$ cat config.mk
export PLATFORM = asap7
export DESIGN_NAME = eth_pcs_rx_block_lock
export DESIGN_NICKNAME = d
export VERILOG_FILES = /design/src/rtl/eth_pcs_rx_block_lock.sv
export SDC_FILE = /design/constraint.sdc
export NUM_CORES = 1
export LEC_CHECK = 0
export BUFFER_PORTS_ARGS = -buffer_cell BUFx2_ASAP7_75t_R
export CORE_MARGIN = 0.5
export CORE_UTILIZATION = 55
export CORNER = BC
export CTS_CLUSTER_DIAMETER = 30
export CTS_CLUSTER_SIZE = 24
export DETAILED_ROUTE_END_ITERATION = 7
export PLACE_DENSITY_LB_ADDON = 0.3
export SKIP_CTS_REPAIR_TIMING = 1
export SLEW_MARGIN = 30
export SYNTH_ARGS = -nofsm -noshare
export SYNTH_HDL_FRONTEND = slang
export SYNTH_SLANG_ARGS = --single-unit
$ cat constraint.sdc
# times in ps, capacitances in fF
create_clock -name i_clk -period 240 [get_ports i_clk]
set_clock_uncertainty 10 [all_clocks]
set_input_delay 12 -clock i_clk [delete_from_list [all_inputs] [get_ports i_clk]]
set_output_delay 12 -clock i_clk [all_outputs]
set_load 5 [all_outputs]
$ cat src/rtl/eth_pcs_rx_block_lock.sv
// 10GBASE-R RX block synchroniser with BER monitor and saturating errored-header counter.
// All outputs registered (one cycle after the deciding header); no backpressure, i_valid=0 only stalls header counting.
module eth_pcs_rx_block_lock #(
  parameter int SH_TH       = 64,
  parameter int SH_INVAL_TH = 16,
  parameter int SLIP_WAIT   = 2,
  parameter int BER_WIN_CYC = 19531,
  parameter int BER_TH      = 16,
  parameter int W_ERR_CNT   = 6
) (
  input  logic                 i_clk,
  input  logic                 i_rst_n,
  input  logic                 i_valid,
  input  logic [1:0]           i_sync,
  input  logic                 i_err_clr,
  output logic                 o_slip,
  output logic                 o_block_lock,
  output logic                 o_hi_ber,
  output logic [W_ERR_CNT-1:0] o_err_cnt
);

  localparam int SHW  = $clog2(SH_TH + 1);
  localparam int IVW  = $clog2(SH_INVAL_TH + 1);
  localparam int WTW  = (SLIP_WAIT > 0) ? $clog2(SLIP_WAIT + 1) : 1;
  localparam int WINW = $clog2(BER_WIN_CYC);
  localparam int BERW = $clog2(BER_TH + 1);

  if (SH_INVAL_TH > SH_TH) begin : g_chk_inval
    $error("SH_INVAL_TH must not exceed SH_TH");
  end
  if (BER_TH < 1) begin : g_chk_ber_th
    $error("BER_TH must be at least 1");
  end
  if (BER_WIN_CYC < 2) begin : g_chk_ber_win
    $error("BER_WIN_CYC must be at least 2");
  end

  typedef enum logic {ST_TEST, ST_SLIP_WAIT} state_t;

  state_t               state_q, state_d;
  logic [SHW-1:0]       sh_cnt_q, sh_cnt_d;
  logic [IVW-1:0]       inv_cnt_q, inv_cnt_d;
  logic [WTW-1:0]       wait_cnt_q, wait_cnt_d;
  logic [WINW-1:0]      win_cnt_q, win_cnt_d;
  logic [BERW-1:0]      ber_cnt_q, ber_cnt_d;
  logic [W_ERR_CNT-1:0] err_cnt_q, err_cnt_d;
  logic                 slip_q, slip_d;
  logic                 lock_q, lock_d;
  logic                 hi_ber_q, hi_ber_d;

  logic                 hdr_bad;
  logic                 bad_locked;
  logic [SHW-1:0]       sh_inc;
  logic [IVW-1:0]       inv_inc;
  logic [BERW-1:0]      ber_inc;
  logic                 win_end;

  always_comb begin
    hdr_bad    = (i_sync == 2'b00) || (i_sync == 2'b11);
    bad_locked = lock_q && i_valid && hdr_bad;
    sh_inc     = sh_cnt_q + 1'b1;
    inv_inc    = inv_cnt_q + 1'b1;
  end

  // Block-sync FSM: header windows, slip requests and lock status.
  always_comb begin
    state_d    = state_q;
    sh_cnt_d   = sh_cnt_q;
    inv_cnt_d  = inv_cnt_q;
    wait_cnt_d = wait_cnt_q;
    lock_d     = lock_q;
    slip_d     = 1'b0;
    case (state_q)
      ST_TEST: begin
        if (i_valid) begin
          sh_cnt_d = sh_inc;
          if (!lock_q) begin
            if (hdr_bad) begin
              slip_d     = 1'b1;
              sh_cnt_d   = '0;
              inv_cnt_d  = '0;
              wait_cnt_d = WTW'(SLIP_WAIT);
              state_d    = ST_SLIP_WAIT;
            end else if (sh_inc == SHW'(SH_TH)) begin
              lock_d    = 1'b1;
              sh_cnt_d  = '0;
              inv_cnt_d = '0;
            end
          end else begin
            if (hdr_bad) begin
              inv_cnt_d = inv_inc;
            end
            // Unlock takes precedence over a window closing on the same header.
            if (hdr_bad && (inv_inc == IVW'(SH_INVAL_TH))) begin
              lock_d     = 1'b0;
              slip_d     = 1'b1;
              sh_cnt_d   = '0;
              inv_cnt_d  = '0;
              wait_cnt_d = WTW'(SLIP_WAIT);
              state_d    = ST_SLIP_WAIT;
            end else if (sh_inc == SHW'(SH_TH)) begin
              sh_cnt_d  = '0;
              inv_cnt_d = '0;
            end
          end
        end
      end
      ST_SLIP_WAIT: begin
        if (wait_cnt_q == '0) begin
          state_d = ST_TEST;
        end else if (i_valid) begin
          wait_cnt_d = wait_cnt_q - 1'b1;
          if (wait_cnt_q == WTW'(1)) begin
            state_d = ST_TEST;
          end
        end
      end
      default: state_d = ST_TEST;
    endcase
  end

  // BER window runs only while locked; hi_ber falls together with lock.
  always_comb begin
    win_cnt_d = win_cnt_q;
    ber_cnt_d = ber_cnt_q;
    hi_ber_d  = hi_ber_q;
    win_end   = (win_cnt_q == WINW'(BER_WIN_CYC - 1));
    ber_inc   = (bad_locked && (ber_cnt_q != BERW'(BER_TH))) ? ber_cnt_q + 1'b1 : ber_cnt_q;
    if (!lock_d) begin
      win_cnt_d = '0;
      ber_cnt_d = '0;
      hi_ber_d  = 1'b0;
    end else if (lock_q) begin
      if (win_end) begin
        win_cnt_d = '0;
        ber_cnt_d = '0;
        hi_ber_d  = (ber_inc == BERW'(BER_TH));
      end else begin
        win_cnt_d = win_cnt_q + 1'b1;
        ber_cnt_d = ber_inc;
        if (ber_inc == BERW'(BER_TH)) begin
          hi_ber_d = 1'b1;
        end
      end
    end
  end

  always_comb begin
    err_cnt_d = err_cnt_q;
    if (i_err_clr) begin
      err_cnt_d = '0;
    end else if (bad_locked && (err_cnt_q != '1)) begin
      err_cnt_d = err_cnt_q + 1'b1;
    end
  end

  always_ff @(posedge i_clk or negedge i_rst_n) begin
    if (!i_rst_n) begin
      state_q    <= ST_TEST;
      sh_cnt_q   <= '0;
      inv_cnt_q  <= '0;
      wait_cnt_q <= '0;
      win_cnt_q  <= '0;
      ber_cnt_q  <= '0;
      err_cnt_q  <= '0;
      slip_q     <= 1'b0;
      lock_q     <= 1'b0;
      hi_ber_q   <= 1'b0;
    end else begin
      state_q    <= state_d;
      sh_cnt_q   <= sh_cnt_d;
      inv_cnt_q  <= inv_cnt_d;
      wait_cnt_q <= wait_cnt_d;
      win_cnt_q  <= win_cnt_d;
      ber_cnt_q  <= ber_cnt_d;
      err_cnt_q  <= err_cnt_d;
      slip_q     <= slip_d;
      lock_q     <= lock_d;
      hi_ber_q   <= hi_ber_d;
    end
  end

  assign o_slip       = slip_q;
  assign o_block_lock = lock_q;
  assign o_hi_ber     = hi_ber_q;
  assign o_err_cnt    = err_cnt_q;

endmodule

==> results of run 1 <==
flip-flops by register name, summed over array words and instances (netlist names), 2 cells and up:
signal	count
sh_cnt_q	7
ber_cnt_q	5
win_cnt_q	15
o_err_cnt	6
wait_cnt_q	2
inv_cnt_q	5
report_power, final:
group | internal (mW) | switching (mW) | leakage, nW
Sequential | 0.260 | 0.0556 | 4.56
Combinational | 0.144 | 0.163 | 14.6
Clock | 0.0551 | 0.0895 | 0.478
Total | 0.460 | 0.308 | 19.6
worst max-delay path, stage by stage (launching register included):
cell         delay (ps)
DFFASRHQNx1          52
OR4x1                33
OR5x2                50
NOR3x2               14
BUFx6f               22
OR3x1                15
AND3x2               20
through the flow:
stage / area (sq um) / util (%) / hold slack, ps
floorplan: 36.8 / - / -14.9
global placement: 39.9 / 64.7 / 11.3
detailed placement: 39.9 / 64.7 / 12.0
CTS: 40.6 / 65.8 / -36.1
global route: 41.3 / 66.9 / 0.792
finish: 41.3 / 66.9 / 2.55
metal layers:
metal	wire length (microns)	global-route usage [%]
M2	214	21.6
M3	282	18.2
M4	41	2.10
M5	13	2.41
M6	0	0
M7	0	0
worst min path at each step:
stage / endpoint / from / cells after the start
after detailed placement: o_err_cnt[4] / i_err_clr / 2
after global routing: wait_cnt_q[1] / i_valid / 4
after CTS: o_err_cnt[4] / i_err_clr / 2
final: wait_cnt_q[1] / i_valid / 4
after global placement: o_err_cnt[4] / i_err_clr / 2
after floorplan: ber_cnt_q[0] / i_rst_n / 0
area by class of cell:
class	count	area (sq um)
inverters	29	1.27
repair buffers	36	2.87
clock inverters	1	0.0875
fillers	325	20.4
well taps	58	1.69
tie cells	44	1.92
clock buffers	7	0.612
multi-input cells	153	16.2
flip-flops and latches	44	16.7
cells in the final DEF, fill, tap and decap left out, types with 2 or more instances in the layout:
cell,n
AND2x2,11
AND3x1,18
AND4x1,5
AND5x1,2
AO21x1,17
AO22x1,4
AOI221x1,2
BUFx2,29
BUFx3,12
DFFASRHQNx1,44
INVx1,29
NAND2x1,4
NOR2x1,6
NOR3x1,2
OA211x2,10
OA21x2,6
OAI21x1,17
OR2x2,5
OR3x1,18
OR4x1,9
OR5x2,2
TIEHIx1,44
XNOR2x2,2
XOR2x2,6
logic make-up after synthesis:
group	Yosys count
other cells	1
flops	44
simple gates	87
xor+xnor	8
buf+inv	36
compound gates	58
==> flow_metrics.tcl, run 1 <==
set metrics [dict create \
    status "completed" \
    synth_top_area_share_pct 47.8 \
    synth_area_leaders "DFFASRHQNx1 48%, OAI21x1 5.7%, AND3x1 4.5%" \
    insertedDiodeCount 0 \
    ys_ff_latch 44 \
    dpl.hpwl_microns 400 \
    grt_pass1_vias 2176 \
    grt_use_total_pct 9.03 \
    rsz0062_at_grt "no" \
    root_buffer "BUFx2" \
    finalCritPeriodShare_pct 98.0 \
    io_pins 15 \
    synth.distinct_cells 32 \
    ys.flop_type "DFFASRHQNx1" \
    place_congestion 0.536 \
    clock_latency_ps 41 \
    vdd_drop_max_mv 4.68 \
    rows 29 \
    synth_comb_area_leader "simple AND/OR/NAND/NOR gates" \
    yosysTopAreaCell "DFFASRHQNx1" \
    worstSetupStartpoint "sh_cnt_q[5]" \
    synth_fa_ha_area_share_pct 0 \
    post_synth.cell_area_avg_sq_um 0.149 \
    portBuffers 14 \
    syn_area_sq_um 34.9 \
    power_mw 0.768 \
    drv_slew 0 \
    setup_ws_ps 4.74 \
    finalNonFillerCells 372 \
    synth-xor-area-share_pct 3.68 \
    clk_path_buf_depth 2 \
    rr_worst_depth 6 \
    die_area_sq_um 80.4 \
    clkTransAtPathRegs_ps 30 \
    finalSetupViolCount 0 \
    ys_seq_area_share_pct 47.8 \
    layout-drive-gt1-share_pct 28.7 \
    vias 2437 \
    pwr_density_cell_nw_per_um2 18600 \
    cts_buffers 5 \
    timing.fmax_mhz 4250 \
    synth_simple_gate_area_share_pct 24.3 \
    critPathMaxFanout 20 \
    dieHeight_microns 8.97 \
    slew_headroom_pct 57.4 \
    path_class "reg -> reg" \
    end_kind "flop" \
    yosysMostFrequentCell "DFFASRHQNx1" \
    viasPerCell 6.55 \
    ys_warn_count 1 \
    p_leak_nw 19.6 \
    arrival_ps 253 \
    fin_nets 319 \
    required_ps 258 \
    post-place-cells 355 \
    reg2reg_from "sh_cnt_q[5]" \
    die_w_microns 8.97 \
    firstDrtPassIters 3 \
    cts_tree "done" \
    postSynth.asyncResetShare_pct 100 \
    ys_top_cells_by_count "44 x DFFASRHQNx1, 29 x INVx1, 18 x AND3x1, 18 x OR3x1" \
    hold_viol_final 0 \
    ant_nets 0 \
    wirelength_microns 551 \
    start_util_pct 56.5 \
    grt_pass1_wl_microns 920 \
    worstHoldPathType "in -> reg" \
    drtIter0Drc 63 \
    syn_to_final_growth_pct 18.3 \
    period_needed_ps 235 \
    r2r-end "win_cnt_q[14]" \
    cap_violations 0 \
    critPathCapture "win_cnt_q[14]" \
    synthCells 234 \
    synth-compound-area-share_pct 18.4 \
    start_kind "flop" \
    h-tree-depth 2 \
    worst_pin_slew_ps 136 \
    clock-sinks 44 \
    final.setup.tns_ps 0 \
    core_area_sq_um 61.7 \
    grt_max_degree 45 \
    wl_per_cell_microns 1.48 \
    drc 0 \
    post-place-ws_ps 13.7 \
    ff2ff_setup_slack_ps 5 \
    grt-ovfl-total 0 \
]
Power figures use the tool's default switching activity.
==> inputs of run 2 (changes only) <==
--- a/config.mk
+++ b/config.mk
@@ -12,7 +12,7 @@
 export CTS_CLUSTER_DIAMETER = 30
 export CTS_CLUSTER_SIZE = 24
 export DETAILED_ROUTE_END_ITERATION = 7
-export PLACE_DENSITY_LB_ADDON = 0.3
+export PLACE_DENSITY = 0.75
 export SKIP_CTS_REPAIR_TIMING = 1
 export SLEW_MARGIN = 30
 export SYNTH_ARGS = -nofsm -noshare
==> run 2 against run 1 <==
Effect of this change: sequential share of layout area decreased by 0.17 points; critical path depth decreased by 1; critical path type unchanged; highest routed layer unchanged; largest cell class unchanged; via count decreased by 2.7%.
==> flow_metrics.tcl, run 2 (synthesized netlist as in run 1, its figures left out) <==
set metrics [dict create \
    pwr_density_cell_nw_per_um2 18700 \
    switching_share_pct 39.7 \
    place_congestion 0.558 \
    ff2ff_setup_slack_ps 9 \
    reg2reg_from "win_cnt_q[3]" \
    vdd_drop_max_mv 3.97 \
    grt_pass1_vias 2182 \
    worst_pin_slew_ps 77.4 \
    rr_worst_depth 5 \
    clock_latency_ps 41 \
    finalNonFillerCells 373 \
    h-tree-depth 2 \
    critPathMaxFanout 7 \
    path_class "reg -> reg" \
    drv_slew 0 \
    p_leak_nw 19.9 \
    worstHoldPathType "in -> async" \
    firstDrtPassIters 2 \
    syn_to_final_growth_pct 18.8 \
    grt_pass1_wl_microns 944 \
    drtIter0Drc 46 \
    regMostFlops "win_cnt_q" \
    largest_reg_flops 15 \
    vias 2372 \
    p_clk_share_pct 19.8 \
    grt_max_degree 45 \
    r2r-end "win_cnt_q[14]" \
    end_kind "flop" \
    fillers 339 \
    cap_violations 0 \
    insertedDiodeCount 0 \
    die_w_microns 8.97 \
    portBuffers 14 \
    clock-sinks 44 \
    viasPerCell 6.36 \
    rsz0062_at_grt "no" \
    layout-drive-gt1-share_pct 28.9 \
    wirelength_microns 570 \
    finalSetupViolCount 0 \
    slew_headroom_pct 75.8 \
    pwr-share-seq_pct 40.4 \
    p_int_mw 0.468 \
    io_pins 15 \
    rows 29 \
    period_needed_ps 231 \
    dieHeight_microns 8.97 \
    power_mw 0.776 \
    grt-ovfl-total 0 \
    required_ps 259 \
    grt_use_total_pct 9.41 \
    root_buffer "BUFx2" \
    fin_nets 320 \
    die_area_sq_um 80.4 \
    power_frac_comb_pct 39.8 \
    cts_tree "done" \
    start_util_pct 56.5 \
    layout_common_cells "44 x DFFASRHQNx1, 44 x TIEHIx1, 30 x BUFx2, 29 x INVx1" \
    drc 0 \
    ant_nets 0 \
    finalCritPeriodShare_pct 96.4 \
    core_area_sq_um 61.7 \
    switching_power_mw 0.308 \
    dpl.hpwl_microns 404 \
    clkTransAtPathRegs_ps 29 \
    start_kind "flop" \
    timing.fmax_mhz 4320 \
    final.setup.tns_ps 0 \
    status "completed" \
    cts_buffers 5 \
    wl_per_cell_microns 1.53 \
    clk_path_buf_depth 2 \
    hold_viol_final 0 \
    arrival_ps 250 \
    post-place-cells 355 \
]
## run 2: area by class of cell
| type | instances | area [sq um] | area share [%] |
|---|---|---|---|
| repair buffers | 37 | 3.00 | 7.24 |
| tie cells | 44 | 1.92 | 4.64 |
| well taps | 58 | 1.69 | 4.08 |
| flip-flops and latches | 44 | 16.7 | 40.2 |
| clock buffers | 7 | 0.671 | 1.62 |
| clock inverters | 1 | 0.0729 | 0.176 |
| inverters | 29 | 1.27 | 3.06 |
| multi-input cells | 153 | 16.2 | 39.0 |
## run 2: metrics by stage
stage	utilization, %	hold WS, ps	setup WS (ps)	instance area (sq um)
finish	67.2	1.83	8.59	41.5
global route	67.2	0.799	3.92	41.5
CTS	66.0	-36.1	9.11	40.8
detailed placement	64.8	11.5	13.5	40.0
global placement	64.8	11.5	15.8	40.0
floorplan	-	-14.9	12.1	36.8
## run 2: power groups by stage
stage	logic [mW]	registers (mW)	clock network (mW)
5_1_grt	0.323	0.318	0.165
4_1_cts	0.305	0.314	0.156
2_1_floorplan	0.251	0.321	0
3_5_place_dp	0.304	0.320	0
6_report	0.308	0.314	0.154
3_3_place_gp	0.302	0.320	0
## run 2: metal layers
metal	track usage, %	wire, microns	vias to the layer above
M1	-	-	940
M2	22.9	225	1318
M3	18.5	291	101
M4	2.63	41	13
M5	2.25	11	0
M6	0	0	0
M7	0	0	-
## run 2: critical path, cell delays in order (launching register included)
cell,delay (ps)
DFFASRHQNx1,56
OR4x1,38
OR5x2,50
OR4x1,35
OAI21x1,11
AND3x2,20
## run 2: worst max path at each step
stage	start	to	slack, ps
after floorplan	sh_cnt_q[3]	win_cnt_q[10]	12
after global placement	win_cnt_q[3]	win_cnt_q[14]	16
after detailed placement	sh_cnt_q[5]	win_cnt_q[14]	13
after CTS	win_cnt_q[3]	win_cnt_q[14]	9
after global routing	sh_cnt_q[5]	win_cnt_q[14]	4
final	win_cnt_q[3]	win_cnt_q[14]	9
